[src/rtl/bus_cycle_ctrl_8088.sv]
// 8088 bus-cycle sequencer: turns EU transfers and code prefetches into T1-T4 bus
// cycles with READY wait states, HOLD/HLDA arbitration and prefetch-queue bookkeeping.
module bus_cycle_ctrl_8088 #(
    parameter int unsigned QUEUE_DEPTH = 4,
    parameter logic [15:0] RESET_IP    = 16'h0000
) (
    input  logic        CLK,
    input  logic        RST,
    input  logic        REQ,
    input  logic [2:0]  REQ_TYPE,
    input  logic [1:0]  REQ_SEG,
    input  logic [15:0] REQ_OFS,
    input  logic [7:0]  REQ_WDATA,
    output logic        ACK,
    output logic [7:0]  RDATA,
    input  logic [7:0]  AD_IN,
    output logic [7:0]  AD_OUT,
    output logic        AD_OE,
    output logic        IOM,
    output logic        DTR,
    output logic        DEN,
    output logic        ALE,
    output logic        RD,
    output logic        WR,
    output logic        INTA_N,
    input  logic        READY,
    input  logic        HOLD,
    output logic        HLDA,
    output logic [1:0]  SEG_SEL,
    output logic [15:0] ADDR_OFS,
    output logic        QUEUE_ENA,
    output logic [7:0]  QUEUE_IN,
    input  logic        QUEUE_POP,
    input  logic        QUEUE_FLUSH,
    input  logic [15:0] NEW_IP,
    output logic [2:0]  QUEUE_CNT
);

    typedef enum logic [2:0] {S_IDLE, S_T1, S_T2, S_T3, S_TW, S_T4, S_HOLD} state_t;
    typedef enum logic [2:0] {K_FETCH, K_MRD, K_MWR, K_IORD, K_IOWR, K_INTA} kind_t;

    localparam logic [2:0] DEPTH = 3'(QUEUE_DEPTH);
    localparam logic [1:0] SEG_CS = 2'b01;

    state_t      r_state;
    kind_t       r_kind;
    logic        r_flushed;
    logic [7:0]  r_wdata;
    logic [15:0] r_ip;

    kind_t       w_req_kind;
    logic        w_req_io;
    logic        w_req_wr;
    logic        w_is_wr;
    logic        w_is_inta;
    logic        w_is_fetch;
    logic        w_pop;
    logic [2:0]  w_cnt_next;
    logic        w_fetch_ok;
    logic        w_ready_exit;
    logic        w_fetch_done;
    logic [15:0] w_ip_next;

    always_comb begin
        case (REQ_TYPE)
            3'b001:  w_req_kind = K_MWR;
            3'b010:  w_req_kind = K_IORD;
            3'b011:  w_req_kind = K_IOWR;
            3'b100:  w_req_kind = K_INTA;
            default: w_req_kind = K_MRD;
        endcase
    end

    always_comb begin
        w_req_io     = (w_req_kind == K_IORD) || (w_req_kind == K_IOWR);
        w_req_wr     = (w_req_kind == K_MWR)  || (w_req_kind == K_IOWR);
        w_is_wr      = (r_kind == K_MWR) || (r_kind == K_IOWR);
        w_is_inta    = (r_kind == K_INTA);
        w_is_fetch   = (r_kind == K_FETCH);
        w_pop        = QUEUE_POP && (QUEUE_CNT != '0);
        // Occupancy after this edge; arbitration uses it so a fetch completing in T4 counts.
        w_cnt_next   = QUEUE_FLUSH ? '0 : QUEUE_CNT + {2'b00, QUEUE_ENA} - {2'b00, w_pop};
        w_fetch_ok   = !QUEUE_FLUSH && (w_cnt_next < DEPTH);
        w_ready_exit = ((r_state == S_T3) || (r_state == S_TW)) && READY;
        w_fetch_done = w_ready_exit && w_is_fetch && !r_flushed && !QUEUE_FLUSH;
        w_ip_next    = QUEUE_FLUSH ? NEW_IP : (w_fetch_done ? r_ip + 16'd1 : r_ip);
    end

    always_ff @(posedge CLK or posedge RST) begin
        if (RST) begin
            r_state   <= S_IDLE;
            r_kind    <= K_FETCH;
            r_flushed <= 1'b0;
            r_wdata   <= '0;
            r_ip      <= RESET_IP;
            ALE       <= 1'b0;
            RD        <= 1'b1;
            WR        <= 1'b1;
            DEN       <= 1'b1;
            INTA_N    <= 1'b1;
            DTR       <= 1'b0;
            IOM       <= 1'b0;
            AD_OE     <= 1'b0;
            AD_OUT    <= '0;
            ACK       <= 1'b0;
            RDATA     <= '0;
            HLDA      <= 1'b0;
            QUEUE_ENA <= 1'b0;
            QUEUE_IN  <= '0;
            QUEUE_CNT <= '0;
            SEG_SEL   <= SEG_CS;
            ADDR_OFS  <= RESET_IP;
        end else begin
            QUEUE_CNT <= w_cnt_next;
            r_ip      <= w_ip_next;
            ACK       <= 1'b0;
            QUEUE_ENA <= 1'b0;

            case (r_state)
                S_IDLE, S_T4: begin
                    AD_OE <= 1'b0;
                    if (HOLD) begin
                        r_state <= S_HOLD;
                        HLDA    <= 1'b1;
                    end else if (REQ) begin
                        r_state   <= S_T1;
                        r_kind    <= w_req_kind;
                        r_flushed <= 1'b0;
                        r_wdata   <= REQ_WDATA;
                        ALE       <= 1'b1;
                        IOM       <= w_req_io;
                        DTR       <= w_req_wr;
                        SEG_SEL   <= REQ_SEG;
                        ADDR_OFS  <= REQ_OFS;
                    end else if (w_fetch_ok) begin
                        r_state   <= S_T1;
                        r_kind    <= K_FETCH;
                        r_flushed <= 1'b0;
                        ALE       <= 1'b1;
                        IOM       <= 1'b0;
                        DTR       <= 1'b0;
                        SEG_SEL   <= SEG_CS;
                        ADDR_OFS  <= r_ip;
                    end else begin
                        r_state <= S_IDLE;
                    end
                end
                S_T1: begin
                    r_state <= S_T2;
                    ALE     <= 1'b0;
                    DEN     <= 1'b0;
                    RD      <= w_is_wr || w_is_inta;
                    WR      <= !w_is_wr;
                    INTA_N  <= !w_is_inta;
                    if (w_is_wr) begin
                        AD_OE  <= 1'b1;
                        AD_OUT <= r_wdata;
                    end
                    if (QUEUE_FLUSH && w_is_fetch) r_flushed <= 1'b1;
                end
                S_T2: begin
                    r_state <= S_T3;
                    if (QUEUE_FLUSH && w_is_fetch) r_flushed <= 1'b1;
                end
                S_T3, S_TW: begin
                    if (QUEUE_FLUSH && w_is_fetch) r_flushed <= 1'b1;
                    if (READY) begin
                        r_state <= S_T4;
                        RD      <= 1'b1;
                        WR      <= 1'b1;
                        INTA_N  <= 1'b1;
                        DEN     <= 1'b1;
                        if (w_is_fetch) begin
                            if (w_fetch_done) begin
                                QUEUE_ENA <= 1'b1;
                                QUEUE_IN  <= AD_IN;
                            end
                        end else begin
                            ACK <= 1'b1;
                            if (!w_is_wr) RDATA <= AD_IN;
                        end
                    end else begin
                        r_state <= S_TW;
                    end
                end
                S_HOLD: begin
                    if (!HOLD) begin
                        r_state <= S_IDLE;
                        HLDA    <= 1'b0;
                    end
                end
                default: r_state <= S_IDLE;
            endcase
        end
    end

endmodule

[config.mk]
export PLATFORM = asap7
export DESIGN_NAME = bus_cycle_ctrl_8088
export DESIGN_NICKNAME = d
export VERILOG_FILES = /design/src/rtl/bus_cycle_ctrl_8088.sv
export SDC_FILE = /design/constraint.sdc
export NUM_CORES = 1
export LEC_CHECK = 0
export BUFFER_PORTS_ARGS = -buffer_cell BUFx2_ASAP7_75t_R
export CELL_PAD_IN_SITES_DETAIL_PLACEMENT = 1
export CELL_PAD_IN_SITES_GLOBAL_PLACEMENT = 1
export CORE_MARGIN = 1.2
export CORE_UTILIZATION = 30
export CORNER = TC
export CTS_CLUSTER_SIZE = 14
export DETAILED_ROUTE_END_ITERATION = 7
export MAX_ROUTING_LAYER = M5
export PLACE_DENSITY_LB_ADDON = 0.1
export SYNTH_ARGS = -nofsm -noshare
export SYNTH_HDL_FRONTEND = slang
export SYNTH_SLANG_ARGS = --single-unit
[constraint.sdc]
# times in ps, capacitances in fF
create_clock -name CLK -period 800 [get_ports CLK]
set_clock_uncertainty 20 [all_clocks]
set_input_delay 160 -clock CLK [delete_from_list [all_inputs] [get_ports CLK]]
set_output_delay 160 -clock CLK [all_outputs]
set_load 3 [all_outputs]
==> results of run 1 <==
## final cells by class
type | instances | share of cell area
well taps | 108 | 0.0390
tie cells | 87 | 0.0471
flip-flops and latches | 87 | 0.408
multi-input cells | 271 | 0.333
inverters | 90 | 0.0493
clock inverters | 5 | 0.00505
repair buffers | 116 | 0.105
clock buffers | 10 | 0.0135
## worst register-to-register path: stages, from the launching register on
cell and delay (ps):
DFFASRHQNx1 68, INVx1 27, OA211x2 39, AOI21x1 14, OR2x2 27, FAx1 24, XNOR2x2 41, XNOR2x2 32
AOI21x1 13, OR3x1 84, INVx1 105, OA21x2 50
## how the worst max path moves through the flow
stage                    to  slack (ps)  startpoint  cells after the start
2_1_floorplan  ADDR_OFS[15]         269   QUEUE_POP                     12
3_3_place_gp    ADDR_OFS[5]         159   QUEUE_POP                     11
3_5_place_dp    ADDR_OFS[1]         155   QUEUE_POP                     11
4_1_cts        ADDR_OFS[14]         228   QUEUE_POP                     11
5_1_grt        ADDR_OFS[15]         207   QUEUE_POP                     11
6_report       ADDR_OFS[15]         228   QUEUE_POP                     11
## power groups by stage
stage	Sequential, uW	Clock, uW	Combinational, uW
floorplan	231	0	217
global placement	242	0	271
detailed placement	243	0	273
CTS	239	75.1	274
global route	242	79.4	287
finish	238	72.6	270
## state kept, by name (all words and copies together) (netlist names), 2 cells and up
signal,cells
r_state,3
r_kind,3
QUEUE_IN,8
r_wdata,8
AD_OUT,8
QUEUE_CNT,3
RDATA,8
r_ip,16
SEG_SEL,2
ADDR_OFS,16
## cells by family (layout without fill, tap and decap cells)
logic type,count (synthesis),after routing,share of synthesized area
other,1,87,0.000665
adder cells (fa/ha/maj),2,2,0.00510
AO/OA/AOI/OAI,130,130,0.207
AND/OR/NAND/NOR,131,131,0.177
flip-flops,87,87,0.502
buffers and inverters,114,221,0.0887
XOR/XNOR,8,8,0.0195
## stage by stage
step           power [uW]  setup slack (ps)  cell area [um^2]
2_1_floorplan         449               269              69.5
3_3_place_gp          513               159              79.3
3_5_place_dp          516               155              79.3
4_1_cts               588               228              80.8
5_1_grt               609               207              80.8
6_report              581               228              80.8
## routing by layer
metal	share of wire	vias to the layer above	GRT usage
M1	-	1821	-
M2	0.46	2674	0.164
M3	0.42	236	0.113
M4	0.060	74	0.0207
M5	0.060	0	0.0291
M6	0	0	-
M7	0	-	-
## synth_stat cells (3+ instances only)
cell          n
AND4x1        4
AND2x2       11
OR3x1        14
NAND2x1      35
OA21x2       52
BUFx3         4
OR4x1         5
AO21x1       41
AO22x1        4
AND3x1        9
DFFASRHQNx1  87
AOI21x1       3
BUFx2        19
OA211x2       5
OAI21x1       3
NOR2x1       28
AO32x1       14
XOR2x2        4
AO221x1       3
OR2x2        23
INVx1        89
XNOR2x2       4
==> impl_results.md, run 1 <==
* Cell Int Power at 359 uW
* Post-CTS Resized at 0
* Synth Cell Area at 65.7 um^2
* Synth area leaders: DFFASRHQNx1, OA21x2, INVx1
* TritonCTS clock tree: built
* Worst min-delay path class: reg2reg
* Maximum vdd ir drop at 1.26 mV
* Number of failing hold endpoints at the final stage at 0
* Most common cell after layout, fill and taps aside: BUFx2
* Hold slack at 38.2 ps
* Crit. End Element: flop
* Finished Layout Cells at 774
* Routed length on M2 at 724 um
* Crit-path cells: BUFx2, OA211x2, AOI21x1, OR2x2, FAx1, XNOR2x2, XNOR2x2, AOI21x1, OR3x1, INVx1, OA21x2
* Total grt overflow at 0
* Fillers at 1,329
* Final worst path period need at 572 ps
* Primary FF master, synth: DFFASRHQNx1
* Detailed placement HPWL at 1170 um
* Root Driver: BUFx4
* Placer Congestion at 0.578
* PD cells at 7200 nW/um^2
* Vias per inst at 6.21
* Vias at 4,805
* Port bufs at 115
* CP delay by family, top: buffers and inverters
* Sw Ratio at 0.383
* Clock sinks at 87
* Final setup viols at 0
* YS warnings at 1
* Setup TNS at 0 ps
* Hold path depth at 1
* Iter 0 DRT Violations at 92
* Largest stage delay on the critical path at 103 ps
* FF-to-FF Start: QUEUE_CNT[1]
* M4 WL at 94 um
* Final Cycle Share at 0.715
* Comb pwr share at 0.465
* TritonCTS buffer count at 9
* Multi-input gate area at 26.9 um^2
* Max_slew headroom at 0.422
* IO Count at 116
* Chip Width at 17.2 um
* RR Endpoint: ADDR_OFS[15]
* Fmax at 1750 MHz
* Row count at 54
* Worst hold start: DEN
* Fraction of layout cells with a size suffix above 1 at 0.353
* Clk pin slew, worst setup/hold paths at 27 ps
* Worst Path Buf+Inv at 2
* Clk buf depth at 2
* M3 WL at 664 um
* Antenna diodes at 0
* CP max stage cell: INVx1
* DR WL/cell at 2.04 um
* H-tree levels at 3
* Crit path required time at 826 ps
* Reg2Reg Setup Slack at 239 ps
* Data arrival, critical path at 599 ps
* Status: completed
* Hold Path End: DEN
* Synthesized area per cell at 0.139 um^2
* Top cell type's share of synthesized area at 0.502
* FF+latch count, synth at 87
* Leak at 0.0520 uW
* DRC at 0
* Placed insts at 759
* Net switching power at 223 uW
* Vias in the first global route at 4,768
* Routed Antenna Nets at 0
* Slew Limit Fails at 0
* Max Cap Viol at 0
* Largest net degree at the start of global routing at 50
* Core area at 215 um^2
* Seq/Total Area, Yosys at 0.502
* Post-CTS Setup Bufs at 0
* DR pass1 iterations at 3
* Startpoint types: input port
* Starting density of the core at 0.306
* Area of the die at 296 um^2
* Setup CP Type: in2reg
* Finished Core Util at 0.376
* Register share of total power at 0.410
* DRT Wirelength at 1580 um
* Post-synth cell types at 33
* Post-CTS Hold Fix Bufs at 0
* Reg2reg path depth at 11
* Layout area overhead at 22.9%
* RSZ-0062 raised after global routing: no
* Nets at 723
* FFs w/ async S/R, synth at 1.00
* Crit-path max FO at 23
* Die Height at 17.2 um
* Synth Instances at 473
* Area leader, netlist: DFFASRHQNx1
* Clock network power share at 0.125
* Register area at 33.0 um^2
* Most frequent cells in the layout: BUFx2, INVx1, DFFASRHQNx1, TIEHIx1, OA21x2
* First-pass GRT wire length at 2500 um
* Worst skew pair latency at 65 ps
* Worst-Margin Slew at 185 ps
* Tot GR Track Use at 0.0855
(Power assumes the default switching activity.)
==> inputs of run 2 (changes only) <==
Clock period 800 ps to 542 ps, I/O delays scaled along.
==> impl_results.md, run 2 (same netlist as run 1, synthesis figures left out) <==
* Status: completed
* Fmax at 2180 MHz
* Setup slack at placement at 50.8 ps (-105 ps)
* Hold path depth at 1 (unchanged)
* Worst min-delay path class: reg2reg
* Clk buf depth at 2 (unchanged)
* Port bufs at 115 (unchanged)
* Vias at 4,784 (-0.44%)
* Chip Width at 17.2 um (unchanged)
* Largest net degree at the start of global routing at 73 (+46%)
* Crit path required time at 570 ps (-256 ps)
* RSZ-0062 raised after global routing: no
* Placed insts at 762 (+0.40%)
* Die Height at 17.2 um (unchanged)
* Max_slew headroom at 0.247 (-0.175)
* Comb pwr share at 0.459 (-0.006)
* Post-CTS Hold Fix Bufs at 0 (unchanged)
* Clock network power share at 0.136 (+0.011)
* Final WS setup at 82.4 ps (-146 ps)
* Net switching power at 329 uW (+48%)
* Post-CTS Setup Bufs at 0 (unchanged)
* DRT Wirelength at 1580 um (+0.38%)
* FF-to-FF Start: QUEUE_CNT[1]
* Worst skew pair latency at 66 ps (about the same)
* Reg2reg path depth at 12 (+1)
* Crit-path max FO at 19 (-17%)
* Detailed placement HPWL at 1170 um (+0.33%)
* Vias in the first global route at 4,829 (+1.3%)
* Final Cycle Share at 0.848
* RR Endpoint: r_state[0]
* Iter 0 DRT Violations at 130 (+41%)
* Data arrival, critical path at 488 ps (-111 ps)
* TritonCTS buffer count at 9 (unchanged)
* DRC at 0 (unchanged)
* Hold slack at 38.6 ps (+0.393 ps)
* Tot GR Track Use at 0.0852 (-0.000304)
* Fraction of layout cells with a size suffix above 1 at 0.357 (+0.00386)
* Maximum vdd ir drop at 1.98 mV (+57%)
* First-pass GRT wire length at 2480 um (-0.76%)
* Placed cell area at 79.5 um^2 (+0.33%)
* Worst hold start: DEN
* Core area at 215 um^2 (unchanged)
* Most frequent cells in the layout: BUFx2, INVx1, DFFASRHQNx1, TIEHIx1, OA21x2
* Setup CP Type: reg2reg
* H-tree levels at 3 (unchanged)
* PD cells at 10,700 nW/um^2 (+49%)
* Starting density of the core at 0.306 (unchanged)
* Setup TNS at 0 ps (unchanged)
* Placer Congestion at 0.578 (about the same)
* Top Registers: ADDR_OFS: 16 flops, r_ip: 16 flops
* Worst-Margin Slew at 241 ps (+55.9 ps)
* Layout area overhead at 23.6%
* Finished Layout Cells at 778 (+0.52%)
* Total grt overflow at 0 (unchanged)
* IO Count at 116 (unchanged)
* Root Driver: BUFx4
* Area of the die at 296 um^2 (unchanged)
* DR pass1 iterations at 4 (+1)
* Clk pin slew, worst setup/hold paths at 28 ps (about the same)
* DR WL/cell at 2.04 um (-0.14%)
* Leak at 0.0527 uW (+1.5%)
* Slew Limit Fails at 0 (unchanged)
* Clock sinks at 87 (unchanged)
* Most common cell after layout, fill and taps aside: BUFx2
* Row count at 54 (unchanged)
* Hold Path End: DEN
* Nets at 726 (+0.41%)
* Register share of total power at 0.405 (-0.005)
* Final Instance Area at 81.3 um^2 (+0.60%)
* Final setup viols at 0 (unchanged)
* Sw Ratio at 0.378 (-0.00439)
* Post-CTS Resized at 0 (unchanged)
* Number of failing hold endpoints at the final stage at 0 (unchanged)
* Final worst path period need at 460 ps
* Reg2Reg Setup Slack at 82 ps (-157 ps)
* Crit. End Element: flop
* Startpoint types: flop
* Antenna diodes at 0 (unchanged)
* TritonCTS clock tree: built
* Cell Int Power at 540 uW (+51%)
* Max Cap Viol at 0 (unchanged)
* Routed Antenna Nets at 0 (unchanged)
* Vias per inst at 6.15 (-0.95%)
## run 2: through the flow
stage | util | power, uW
after floorplan | - | 663
after global placement | 0.370 | 758
after detailed placement | 0.370 | 762
after CTS | 0.378 | 880
after global routing | 0.378 | 909
final | 0.378 | 870
## run 2: how the worst max path moves through the flow
stage                       startpoint           end
after floorplan              QUEUE_POP  ADDR_OFS[15]
after global placement       QUEUE_POP    r_state[0]
after detailed placement     QUEUE_POP    r_state[0]
after CTS                 QUEUE_CNT[1]    r_state[0]
after global routing      QUEUE_CNT[1]    r_state[0]
final                     QUEUE_CNT[1]    r_state[0]
## run 2: power groups by stage
stage               clock network (uW)  registers [uW]  logic [uW]
global route                       128             358         423
floorplan                            0             342         321
detailed placement                   0             359         404
CTS                                122             353         405
global placement                     0             357         401
finish                             118             353         399
## run 2: per-layer routing
layer	vias up	part of all wire	GRT usage	routed length [um]
M1	1828	-	-	-
M2	2668	0.45	0.156	715
M3	215	0.43	0.118	689
M4	73	0.052	0.0179	83
M5	0	0.061	0.0321	96
M6	0	0	-	0
M7	-	0	-	0
## run 2: final cells by class
| class | count | area (um^2) |
|---|---|---|
| multi-input combinational | 271 | 26.9 |
| clock buffer | 12 | 1.40 |
| sequential | 87 | 33.0 |
| tap | 108 | 3.15 |
| fill | 1362 | 134 |
| inverter | 90 | 3.98 |
| tie | 87 | 3.81 |
| timing repair buffer | 119 | 8.73 |
| clock inverter | 4 | 0.321 |
## run 2: worst max-delay path, cell delays in order (launching register included)
cell	delay, ps
DFFASRHQNx1	67
INVx1	27
OA211x2	40
AOI21x1	14
OR2x2	27
FAx1	24
XNOR2x2	41
XNOR2x2	33
AOI21x1	12
OR3x1	45
BUFx3	38
OA211x2	44
INVx1	9
==> inputs of run 3 (changes only) <==
Clock period 542 ps to 450 ps, I/O delays scaled along.
==> impl_results.md, run 3 (same netlist as run 1, synthesis figures left out) <==
* Final worst path period need at 425 ps (-34.2 ps)
* Iter 0 DRT Violations at 100 (-23%)
* Die Height at 17.2 um (unchanged)
* Clock sinks at 87 (unchanged)
* Maximum vdd ir drop at 2.51 mV (+27%)
* Startpoint types: flop
* TritonCTS buffer count at 9 (unchanged)
* Port bufs at 115 (unchanged)
* Worst-Margin Slew at 163 ps (-77.8 ps)
* Post-CTS Hold Fix Bufs at 0 (unchanged)
* Routed Antenna Nets at 0 (unchanged)
* Crit. End Element: flop
* Core area at 215 um^2 (unchanged)
* Placer Congestion at 0.586 (+1.2%)
* FF-to-FF Start: QUEUE_CNT[1]
* Max_slew headroom at 0.490 (+0.243)
* Top Registers: ADDR_OFS: 16 flops, r_ip: 16 flops
* Slew Limit Fails at 0 (unchanged)
* Hold Path End: r_wdata[3]
* Crit. Startpoint: QUEUE_CNT[1]
* Setup CP Type: reg2reg
* Reg2reg path depth at 12 (unchanged)
* Worst min-delay path class: in2reg
* Setup slack at placement at -17.3 ps (-68.1 ps)
* Reg2Reg Setup Slack at 25 ps (-58 ps)
* Finished Core Util at 0.383 (+0.00488)
* DR WL/cell at 2.03 um (about the same)
* Leak at 0.0544 uW (+3.1%)
* Largest net degree at the start of global routing at 49 (-33%)
* Clk buf depth at 2 (unchanged)
* DR pass1 iterations at 3 (-1)
* Most frequent cells in the layout: BUFx2, DFFASRHQNx1, TIEHIx1
* Area of the die at 296 um^2 (unchanged)
* Vias in the first global route at 4,829 (unchanged)
* Detailed placement HPWL at 1210 um (+3.5%)
* Row count at 54 (unchanged)
* RSZ-0062 raised after global routing: no
* Crit-path max FO at 13 (-6)
* Worst hold start: REQ_WDATA[3]
* Worst skew pair latency at 67 ps (about the same)
* Post-CTS Setup Bufs at 0 (unchanged)
* DRC at 0 (unchanged)
* PD cells at 12,900 nW/um^2 (+20%)
* Clk pin slew, worst setup/hold paths at 30 ps (+3 ps)
* First-pass GRT wire length at 2520 um (+1.6%)
* Fmax at 2350 MHz (+8.0%)
* Final setup viols at 0 (unchanged)
* Max Cap Viol at 0 (unchanged)
* TritonCTS clock tree: built
* Placed cell area at 80.3 um^2 (+0.97%)
* IO Count at 116 (unchanged)
* Most common cell after layout, fill and taps aside: BUFx2
* Layout area overhead at 25.2%
* Chip Width at 17.2 um (unchanged)
* Crit path required time at 492 ps (-78 ps)
* Vias per inst at 6.14 (-0.10%)
* Nets at 733 (+0.96%)
* RR Endpoint: ADDR_OFS[9]
* Root Driver: BUFx4
* Final Cycle Share at 0.945 (+0.0973)
* Data arrival, critical path at 468 ps (-20 ps)
* Tot GR Track Use at 0.0861 (+0.000893)
* Final WS setup at 24.6 ps (-57.8 ps)
* Final Instance Area at 82.3 um^2 (+1.3%)
* H-tree levels at 3 (unchanged)
* Antenna diodes at 0 (unchanged)
* Total grt overflow at 0 (unchanged)
* Starting density of the core at 0.306 (unchanged)
* Hold path depth at 2 (+1)
* DRT Wirelength at 1600 um (+0.82%)
* Fraction of layout cells with a size suffix above 1 at 0.369 (+0.0126)
* Vias at 4,822 (+0.79%)
* Number of failing hold endpoints at the final stage at 0 (unchanged)
* Status: completed
-- run 3: area by class of cell --
type / instances / area (um^2)
clock buffer: 10 / 1.12
clock inverter: 6 / 0.831
fill: 1390 / 133
inverter: 90 / 4.05
multi-input combinational: 271 / 26.9
sequential: 87 / 33.0
tap: 108 / 3.15
tie: 87 / 3.81
timing repair buffer: 126 / 9.46
-- run 3: critical path, cell delays in order (launching register included) --
cell,delay [ps]
DFFASRHQNx1,71
INVx2,20
OA211x2,33
AOI21x1,13
OR2x2,27
FAx1,23
XNOR2x2,41
XNOR2x2,33
AOI21x1,13
OR3x2,53
BUFx6f,29
OR2x2,25
OA21x2,17
-- run 3: how the worst max path moves through the flow --
stage	end	slack, ps	cells after the start
2_1_floorplan	DEN	0.9	1
3_3_place_gp	ADDR_OFS[5]	-9	11
3_5_place_dp	ADDR_OFS[4]	-17	11
4_1_cts	ADDR_OFS[4]	7	11
5_1_grt	ADDR_OFS[10]	10	11
6_report	ADDR_OFS[9]	25	12
-- run 3: where the power goes --
part           switching [uW]  leakage (uW)  internal, uW
Sequential               61.5        0.0157           354
Combinational             257        0.0366           243
Clock                    91.1       0.00216          54.1
-- run 3: timing repair --
| action | CTS | global route |
|---|---|---|
| resized for setup | 1 | 2 |
| pin swaps | 0 | 0 |
| endpoints found under the setup margin | 17 | 17 |
| endpoints found under the hold margin | 0 | 0 |
-- run 3: metal layers --
metal  share of wire  vias to the layer above  track usage  routed length, um
M1                 -                     1842            -                  -
M2              0.44                     2693        0.160                710
M3              0.43                      220        0.116                692
M4             0.071                       67       0.0231                113
M5             0.051                        0       0.0276                 82
M6                 0                        0            -                  0
M7                 0                        -            -                  0
-- run 3: through the flow --
| stage | TNS, ps | instances | total power [uW] | hold slack [ps] |
|---|---|---|---|---|
| after floorplan | 0 | 559 | 799 | 36.4 |
| after global placement | -149 | 769 | 923 | 38.8 |
| after detailed placement | -287 | 769 | 928 | 40.0 |
| after CTS | 0 | 785 | 1070 | 16.7 |
| after global routing | 0 | 785 | 1110 | 12.5 |
| final | 0 | 785 | 1060 | 20.7 |
